`config.mk`:
```
export PLATFORM = ihp-sg13g2
export DESIGN_NAME = router_fifo_16x9
export DESIGN_NICKNAME = d
export VERILOG_FILES = /design/src/rtl/router_fifo_16x9.sv
export SDC_FILE = /design/constraint.sdc
export NUM_CORES = 1
export LEC_CHECK = 0
export ABC_AREA = 0
export BUFFER_PORTS_ARGS = -buffer_cell sg13g2_buf_2
export CORE_MARGIN = 20
export CORE_UTILIZATION = 40
export DETAILED_ROUTE_END_ITERATION = 8
export MAX_ROUTING_LAYER = Metal4
export SETUP_SLACK_MARGIN = 0.1
export SYNTH_ARGS = -nofsm -noshare
export SYNTH_HDL_FRONTEND = slang
export SYNTH_SLANG_ARGS = --single-unit
```
`constraint.sdc`:
```
create_clock -name clk -period 6.2 [get_ports clk]
set_clock_uncertainty 0.15 [all_clocks]
set_input_delay 0.31 -clock clk [delete_from_list [all_inputs] [get_ports clk]]
set_output_delay 0.31 -clock clk [all_outputs]
set_load 0.005 [all_outputs]
```
`src/rtl/router_fifo_16x9.sv`:
```
// rtl/router_fifo_16x9.sv - 16x9 router output FIFO with header-tagged packet length tracking; ROUTER_FIFO_HIZ_EN tri-states idle data_out
module router_fifo_16x9 #(
    parameter int DATA_W = 8,
    parameter int DEPTH  = 16,
    parameter int ADDR_W = 4
) (
    input  logic              clk,
    input  logic              reset,
    input  logic [DATA_W-1:0] data_in,
    input  logic              write_enb,
    input  logic              read_enb,
    input  logic              soft_reset,
    input  logic              lfd_state,
    output logic              full,
    output logic              empty,
    output logic [DATA_W-1:0] data_out
);

    // Each word is {header tag, data byte}
    logic [DATA_W:0]   mem [DEPTH];
    logic [ADDR_W:0]   wr_ptr;
    logic [ADDR_W:0]   rd_ptr;
    logic [6:0]        fifo_down_counter;
    logic              lfd_state_temp;
    logic [DATA_W-1:0] out_reg;
    logic              out_en;
    logic              do_write;
    logic              do_read;
    logic [DATA_W:0]   rd_word;
    logic              unused_debug;

    // Pointer MSB toggles once per lap, so equal low bits mean full or empty
    assign full     = (wr_ptr[ADDR_W] != rd_ptr[ADDR_W]) &&
                      (wr_ptr[ADDR_W-1:0] == rd_ptr[ADDR_W-1:0]);
    assign empty    = (wr_ptr == rd_ptr);
    assign do_write = write_enb && !full;
    assign do_read  = read_enb && !empty;
    assign rd_word  = mem[rd_ptr[ADDR_W-1:0]];

    // lfd_state_temp is a debug copy with no consumer inside the block
    assign unused_debug = lfd_state_temp;

    // Storage and pointers; flushes clear every word so stale tags never reappear
    always_ff @(posedge clk or posedge reset) begin
        if (reset) begin
            wr_ptr <= '0;
            rd_ptr <= '0;
            for (int i = 0; i < DEPTH; i++) begin
                mem[i] <= '0;
            end
        end else if (soft_reset) begin
            wr_ptr <= '0;
            rd_ptr <= '0;
            for (int i = 0; i < DEPTH; i++) begin
                mem[i] <= '0;
            end
        end else begin
            if (do_write) begin
                mem[wr_ptr[ADDR_W-1:0]] <= {lfd_state, data_in};
                wr_ptr                  <= wr_ptr + (ADDR_W+1)'(1);
            end
            if (do_read) begin
                rd_ptr <= rd_ptr + (ADDR_W+1)'(1);
            end
        end
    end

    // Registered readout; header reads load payload length plus one for parity
    always_ff @(posedge clk or posedge reset) begin
        if (reset) begin
            out_reg           <= '0;
            out_en            <= 1'b1;
            fifo_down_counter <= '0;
        end else if (soft_reset) begin
            out_reg           <= '0;
            out_en            <= 1'b0;
            fifo_down_counter <= '0;
        end else if (do_read) begin
            out_reg <= rd_word[DATA_W-1:0];
            out_en  <= 1'b1;
            if (rd_word[DATA_W]) begin
                fifo_down_counter <= 7'(rd_word[DATA_W-1:2]) + 7'd1;
            end else if (fifo_down_counter != 7'd0) begin
                fifo_down_counter <= fifo_down_counter - 7'd1;
            end
        end else if (fifo_down_counter == 7'd0) begin
            out_reg <= '0;
            out_en  <= 1'b0;
        end
    end

    // Debug copy of the header strobe, sampled every cycle
    always_ff @(posedge clk or posedge reset) begin
        if (reset) begin
            lfd_state_temp <= 1'b0;
        end else begin
            lfd_state_temp <= lfd_state;
        end
    end

`ifdef ROUTER_FIFO_HIZ_EN
    assign data_out = out_en ? out_reg : {DATA_W{1'bz}};
`else
    assign data_out = out_en ? out_reg : '0;
`endif

endmodule

```
Word-level counts from Yosys, hierarchy flattened
Index checks and enable logic that the tools add are counted.
Widths: inputs -> output; s select.
- register bits: 170
- input port bits: 14
- output and inout port bits: 10
- $add $sub $neg: 4
- $lt $le $gt $ge: 3
- eq/ne operators: 3
- mux-type cells: 23
- bitwise logic cells: 2
- reductions and logical operators: 13
- operator list (operator ; number):
    $mux 144 ; 2
    $bwmux 144 ; 1
    $bmux 9 s4 ; 1
    $demux 9 s4 ; 1
    $mux 8 ; 4
    $mux 7 ; 4
    $mux 9 ; 3
    $mux 5 ; 4
    $add 5x1->5 const B ; 2
    $ge 5x5->1 const B ; 2
    $not 4->5 ; 2
    $add 6x1->7 const B ; 1
    $logic_not 7->1 ; 1
    $reduce_bool 7->1 ; 1
    $sub 7x1->7 const B ; 1
    $reduce_bool 3->1 ; 2
    $eq 5x5->1 ; 1
    $lt 5x1->1 const B ; 1
    $eq 4x4->1 ; 1
    $logic_and 1x1->1 ; 4
    $reduce_bool 2->1 ; 2
    $mux 1 ; 3
    $logic_not 1->1 ; 2
    $reduce_and 2->1 ; 1
    $ne 1x1->1 ; 1

Longest topological paths before layout
Gate-level depths: netlist (run 1).
- depth after elaboration: 8
- mapped depth: 10

Worst setup path before layout (run 1)
Ideal clock, no wire load.
- kind: register -> register
- start: register rd_ptr[0]
- end: register out_reg[0]
- library setup time: 0.126 ns
- arrival: 1.272 ns
- setup slack: 4.652 ns
- stages on the path, launching flop included: 9
- path buffers: 4
- cells stage by stage: dfrbpq_1 buf_16 buf_8 buf_4 buf_2 mux4_1 mux4_1 nand2_1 a21oi_1
- longest elaborated chain between the ends: 6
- RTL lines (what ; line ; RTL):
    start: declaration ; 22 ; logic [ADDR_W:0] rd_ptr;
    start signal: assignment ; 63 ; rd_ptr <= rd_ptr + (ADDR_W+1)'(1);
    $not 4->5 (implied by the code) ; 38 ; assign rd_word = mem[rd_ptr[ADDR_W-1:0]];
    $bmux 9 s4 ; 38 ;
    $mux 9 (implied by the code) (2 in series) ; 38 ;
    $mux 8 ; 78 ; end else if (do_read) begin
    $mux 8 ; 74 ; end else if (soft_reset) begin
    end signal: assignment ; 79 ; out_reg <= rd_word[DATA_W-1:0];
    end: declaration ; 25 ; logic [DATA_W-1:0] out_reg;
Parallel ways exist; a longest one is shown, timed or not. The select of a mux whose other input is x is not followed.
A chain may end at the register's enable or synchronous reset.

Worst setup path after layout (run 1)
- start: register rd_ptr[0]
- end: register fifo_down_counter[3]
- longest elaborated chain between the ends: 8
- RTL lines (what ; line ; RTL):
    $not 4->5 (implied by the code) ; 38 ;
    $bmux 9 s4 ; 38 ;
    $mux 9 (implied by the code) (2 in series) ; 38 ;
    $add 6x1->7 ; 82 ; fifo_down_counter <= 7'(rd_word[DATA_W-1:2]) + 7'd1;
    $mux 7 ; 81 ; if (rd_word[DATA_W]) begin
    $mux 7 ; 78 ;
    $mux 7 ; 74 ;
    end signal: assignment ; 82 ;
    end signal: assignment ; 84 ; fifo_down_counter <= fifo_down_counter - 7'd1;
    end: declaration ; 23 ; logic [6:0] fifo_down_counter;
Parallel ways exist; a longest one is shown, timed or not. The select of a mux whose other input is x is not followed.

==> impl_metrics.csv, run 1 <==
group,metric,value,unit
outcome,status,"finished with violations",
outcome,violations,"max-fanout violations",
critical_path,path_buf_inv,2,
placed_design,io_buffers,23,
critical_path,critPathKind,"reg2reg",
cells_and_area,stdcell_area,18390,sq um
global_route,grt_use_total,10.84,%
timing,fin_crit_sh,41.03,%
global_route,grt_pass1_wl,53.26,mm
power,p_int,2443,uW
drt,wl_metal3,16.22,mm
cts,clk_latency,380,ps
cts,cts_tree,"done",
drt,wl_metal2,17.18,mm
timing,timing.final.crit_period,2544,ps
global_route,overflow,0,
cells_and_area,final_common_cell,"nand2_1",
timing,finalSetupViolCount,0,
timing,rsz0062_at_grt,"false",
drt,vias,7287,
yosys,synth.avg_cell_area,17.49,sq um
global_route,antenna_found_initial,0,
cts,clk_root_buffer_cell,"buf_8",
floorplanning,die_h,242.8,um
critical_path,max_stage_delay,400,ps
drt,drtIter0Drc,372,
cts,cts_max_path_buffers,3,
power,p_leak,1.436,uW
timing,worst_pin_slew,493.1,ps
cells_and_area,nFillCells,2303,
placed_design,place_ws,3681,ps
floorplanning,die_w,242.8,um
floorplanning,start_util,41.30,%
cells_and_area,num_antenna_cells,0,
floorplanning,pin_count,24,
yosys,synth_seq_cells,170,
drt,ant_nets,0,
yosys,synth_area,16440,sq um
placed_design,dpl.hpwl,25.89,mm
cts,cts_buffers,49,
drt,dr_wl_metal4,885,um
cells_and_area,stdcell_count,1078,
cells_and_area,layout.nets,1084,
drt,via_per_inst,6.760,
floorplanning,core,39820,sq um
placed_design,dpl_cell_area,16730,sq um
power,swShare,17.74,%
power,seq_power_share,51.3,%
power,ir_drop,2.795,mV
cts,cts_resized,0,
cells_and_area,drive_above_1_share,9.647,%
timing,drv_fanout,1,
yosys,ys_types,33,
floorplanning,taps,0,
critical_path,crit_family,"buffers and inverters",
global_route,grt_max_degree,17,
cts,clock-sinks,170,
worst_hold_path,hold_path_class,"in2reg",
timing,relSlewSlack,80.33,%
yosys,synth_ff_type,"dfrbpq_1",
drt,drc,0,
timing,final_max_slew_viol_count,0,
power,total_power,2971,uW
timing,setup_slack,3656,ps
critical_path,cp_slowest_cell,"buf_1",
critical_path,cp.required,6310,ps
floorplanning,core.rowCount,52,
global_route,grt_pass1_vias,7659,
yosys,yosys_warnings,1,
critical_path,critPathLaunchType,"flip-flop",
power,switching_power,527.3,uW
timing,fmax,393.1,MHz
placed_design,dp.cells,1013,
drt,avgRoutedWirePerCell,31.81,um
cells_and_area,largest_reg_flops,144,
yosys,syn_inst,940,
power,pwr-share-clk,38.2,%
cts,cts_hold_buffers,6,
critical_path,crit_fanout,8,
yosys,ys_seq_area_share,50.65,%
cts,cts_setup_buffers,0,
critical_path,end_kind,"flip-flop",
power,p_per_area,161.6,nW/um^2
drt,first_pass_iters,4,
power,p_comb_share,10.6,%
yosys,synth_nets,954,
cells_and_area,final_cell_mix,"nand2_1 (211), dfrbpq_1 (170), a21oi_1 (151)",
timing,fin_setup_tns,0,ps
placed_design,gp_congestion,0.5883,
cells_and_area,syn2layout_area_growth,11.83,%
drt,drt_wl_total,34.29,mm
critical_path,cp.arrival,2650,ps
floorplanning,dieArea,58930,sq um
timing,hold_viol,0,
run,max-cap-violations,0,
critical_path,path_cells,"buf_1, buf_1, mux4_1, mux4_1, nor2_1, nand2_1, a221oi_1, a21o_1",
cts,clkTransAtPathRegs,30,ps
cts,h-tree-depth,5,
[layer usage]
metal	vias to the layer above	GRT usage (%)	share of wire [%]
Metal4	0	0.1777	2.6
Metal1	3670	-	-
Metal5	-	-	0
Metal2	3473	18.57	50
Metal3	144	13.15	47
[synthesized netlist by cell type, types with 2 or more instances]
library cell	count	area share [%]
nor2_2	5	0.33
and3_1	4	0.31
xor2_1	4	0.35
inv_1	12	0.40
xnor2_1	13	1.1
mux4_1	38	8.8
nor3_2	4	0.40
a21o_1	8	0.62
a21oi_2	10	0.88
buf_1	54	2.4
mux2_1	10	1.1
nor2b_1	14	0.77
buf_2	18	0.99
nand3b_1	2	0.15
o21ai_1	73	4.0
nand3_1	35	1.9
nand2b_1	23	1.3
a221oi_1	2	0.18
nor2_1	29	1.3
and2_1	6	0.33
dfrbpq_1	170	51
nor3_1	3	0.17
nand2_2	12	0.79
buf_8	9	1.3
nand4_1	5	0.33
nand2_1	211	9.3
buf_4	9	0.79
a21oi_1	151	8.3
or2_1	2	0.11
[through the flow]
step	hold slack, ps	utilization, %
3_3_place_gp	136.1	42.03
5_1_grt	15.26	46.19
3_5_place_dp	138.7	42.03
6_report	41.37	46.19
2_1_floorplan	127.4	-
4_1_cts	17.51	46.19
[area by class of cell]
type                    instances  area [sq um]  share of cell area [%]
clock buffers                  49          1504                   8.180
clock inverters                10         54.43                  0.2960
inverters                      12         65.32                  0.3552
multi-input cells             667          7107                   38.65
flip-flops and latches        170          8328                   45.29
repair buffers                170          1330                   7.232
[power groups by stage]
stage	registers, uW	clock network, uW	logic [uW]
global placement	1540	0	306
global route	1520	1190	334
CTS	1520	1140	313
detailed placement	1540	0	310
floorplan	1540	0	266
finish	1520	1130	314
[logic make-up (layout without fill, tap and decap cells)]
kind of cell	after synthesis	in the layout	synth area share, %
mux	48	48	9.908
buf+inv	103	241	6.135
xor+xnor	17	17	1.501
compound gates	245	245	14.10
flops	170	170	50.65
simple gates	357	357	17.71
[final timing paths]
path | start | to | slack, ps | depth (start not counted)
worst min register to register | mem[102] | mem[102] | 140 | 2
max in group asynchronous | reset | mem[19] | 4290 | 8
worst max-delay path | rd_ptr[0] | fifo_down_counter[3] | 3660 | 8
worst max register to register | rd_ptr[0] | fifo_down_counter[3] | 3660 | 8
worst min-delay path | data_in[1] | mem[10] | 40 | 3
min in group asynchronous | reset | mem[114] | 140 | 2
[tightest hold or removal path, stage by stage]
cell and delay [ps]:
buf_2 110, nand2_1 50, a21oi_1 50
Power figures use the tool's default switching activity.
==> run 2, diff against run 1 <==
clock period = 2.1 ns   (was 6.2 ns; I/O delays follow)
==> run 2 against run 1 <==
  * The run still ends with max-fanout violations unresolved
  * Count of clock-buffer cells in the layout did not move
  * Worst hold slack improved by 92 ps
  * Critical path depth rose by 1
  * Cell count rose by 2.8%
  * Critical path type unchanged
  * Largest cell class unchanged
  * Largest power group unchanged
==> impl_metrics.csv, run 2 (synthesis results as in run 1) <==
group,metric,value,unit
drt,first_pass_iters,5,
timing,setup_slack,218.8,ps
outcome,status,"finished with violations",
global_route,grt.metal2_usage,18.85,%
critical_path,end_kind,"flip-flop",
placed_design,io_buffers,23,
cts,clk_root_buffer_cell,"buf_8",
timing,drv_fanout,1,
run,max-cap-violations,0,
floorplanning,core,39820,sq um
global_route,grt_use_metal4,0.3406,%
drt,via_per_inst,6.728,
floorplanning,die_h,242.8,um
global_route,overflow,0,
timing,fin_setup_tns,0,ps
timing,final_max_slew_viol_count,0,
drt,drc,0,
cts,h-tree-depth,5,
floorplanning,dieArea,58930,sq um
global_route,metal3_usage,13.75,%
timing,rsz0062_at_grt,"false",
timing,relSlewSlack,85.88,%
timing,fin_crit_sh,89.58,%
floorplanning,core.rowCount,52,
timing,worst_pin_slew,354.1,ps
cells_and_area,num_antenna_cells,0,
floorplanning,start_util,41.30,%
timing,finalSetupViolCount,0,
cts,cts_buffers,49,
global_route,grt_max_degree,17,
timing,fmax,531.6,MHz
timing,timing.final.crit_period,1881,ps
floorplanning,pin_count,24,
placed_design,gp_congestion,0.5731,
cts,clock-sinks,170,
global_route,grt_pass1_wl,54.92,mm
power,p_per_area,469.3,nW/um^2
global_route,antenna_found_initial,0,
outcome,violations,"max-fanout violations",
critical_path,cp_slowest_cell,"dfrbpq_1",
drt,vias,7455,
critical_path,critPathLaunchType,"flip-flop",
drt,drtIter0Drc,394,
cells_and_area,final_common_cell,"nand2_1",
cells_and_area,layout.nets,1114,
cts,cts_tree,"done",
power,total_power,8852,uW
drt,drt_wl_total,35.33,mm
placed_design,place_ws,195.8,ps
critical_path,cp.arrival,1970,ps
floorplanning,die_w,242.8,um
cells_and_area,finish.utilization,47.38,%
global_route,busiest_layer,"Metal2",
drt,avgRoutedWirePerCell,31.89,um
cells_and_area,syn2layout_area_growth,14.72,%
critical_path,cp.required,2190,ps
critical_path,path_cells,"xnor2_1, and4_1, a21oi_2, nand3_1, buf_4, nor2_2, buf_1, nand2_1, a21oi_1",
cells_and_area,drive_above_1_share,13.00,%
drt,ant_nets,0,
cells_and_area,largest_reg_flops,144,
cts,clkTransAtPathRegs,30,ps
timing,hold_ws,133.1,ps
critical_path,max_stage_delay,290,ps
cts,cts_max_path_buffers,3,
floorplanning,taps,0,
power,p_leak,1.421,uW
global_route,grt_use_total,11.21,%
placed_design,dpl.hpwl,26.30,mm
global_route,grt_pass1_vias,7816,
timing,hold_viol,0,
worst_hold_path,hold_path_class,"in2reg",
cells_and_area,final_cell_mix,"nand2_1 (210), dfrbpq_1 (169), a21oi_1 (151)",
critical_path,crit_fanout,8,
cts,clk_latency,380,ps
power,ir_drop,9.905,mV
critical_path,critPathKind,"reg2reg",
-- run 2: final cells by class --
cell class	instances	area, sq um
sequential	170	8330
clock buffer	49	1504
inverter	12	67.13
multi-input combinational	667	7111
fill	2260	20950
clock inverter	10	54.43
timing repair buffer	200	1798
-- run 2: per-stage QoR --
step           area (sq um)  std cells
2_1_floorplan         16450        940
3_3_place_gp          17020       1030
3_5_place_dp          17020       1030
4_1_cts               18790       1102
5_1_grt               18860       1108
6_report              18860       1108
-- run 2: worst paths after layout --
path                       cells after the start  slack (ps)  endpoint       start
min in group asynchronous                      3         260  mem[139]       reset
setup / recovery                               9         220   mem[15]   wr_ptr[2]
setup reg to reg                               9         220   mem[15]   wr_ptr[2]
max in group asynchronous                      6         890   mem[13]       reset
hold / removal                                 4         130  mem[129]  data_in[3]
hold reg to reg                                2         150    mem[3]      mem[3]
-- run 2: routing by layer --
metal   share of wire (%)  wire, um
Metal5                  0         0
Metal2                 49     17270
Metal3                 47     16730
Metal4                3.8      1333
-- run 2: where the power goes --
group	total, uW	internal (uW)	switching (uW)
clock network	3370	2270	1100
registers	4490	4460	30.1
logic	988	513	474
total	8850	7250	1600
-- run 2: what timing repair did --
action | 4_1_cts | 5_1_grt
setup buffers | 0 | 6
endpoints found under the hold margin | 121 | 0
setup endpoints to repair | 0 | 48
resized for setup | 0 | 3
hold buffers | 13 | 0
-- run 2: critical path: cells and delay by family, from the launching register on --
kind	cells	cell delay, ps
and+or+nand+nor	4	590
buffers and inverters	2	370
DFF	1	290
AOI/OAI and AO/OA	2	220
xor gates and xnor gates	1	120
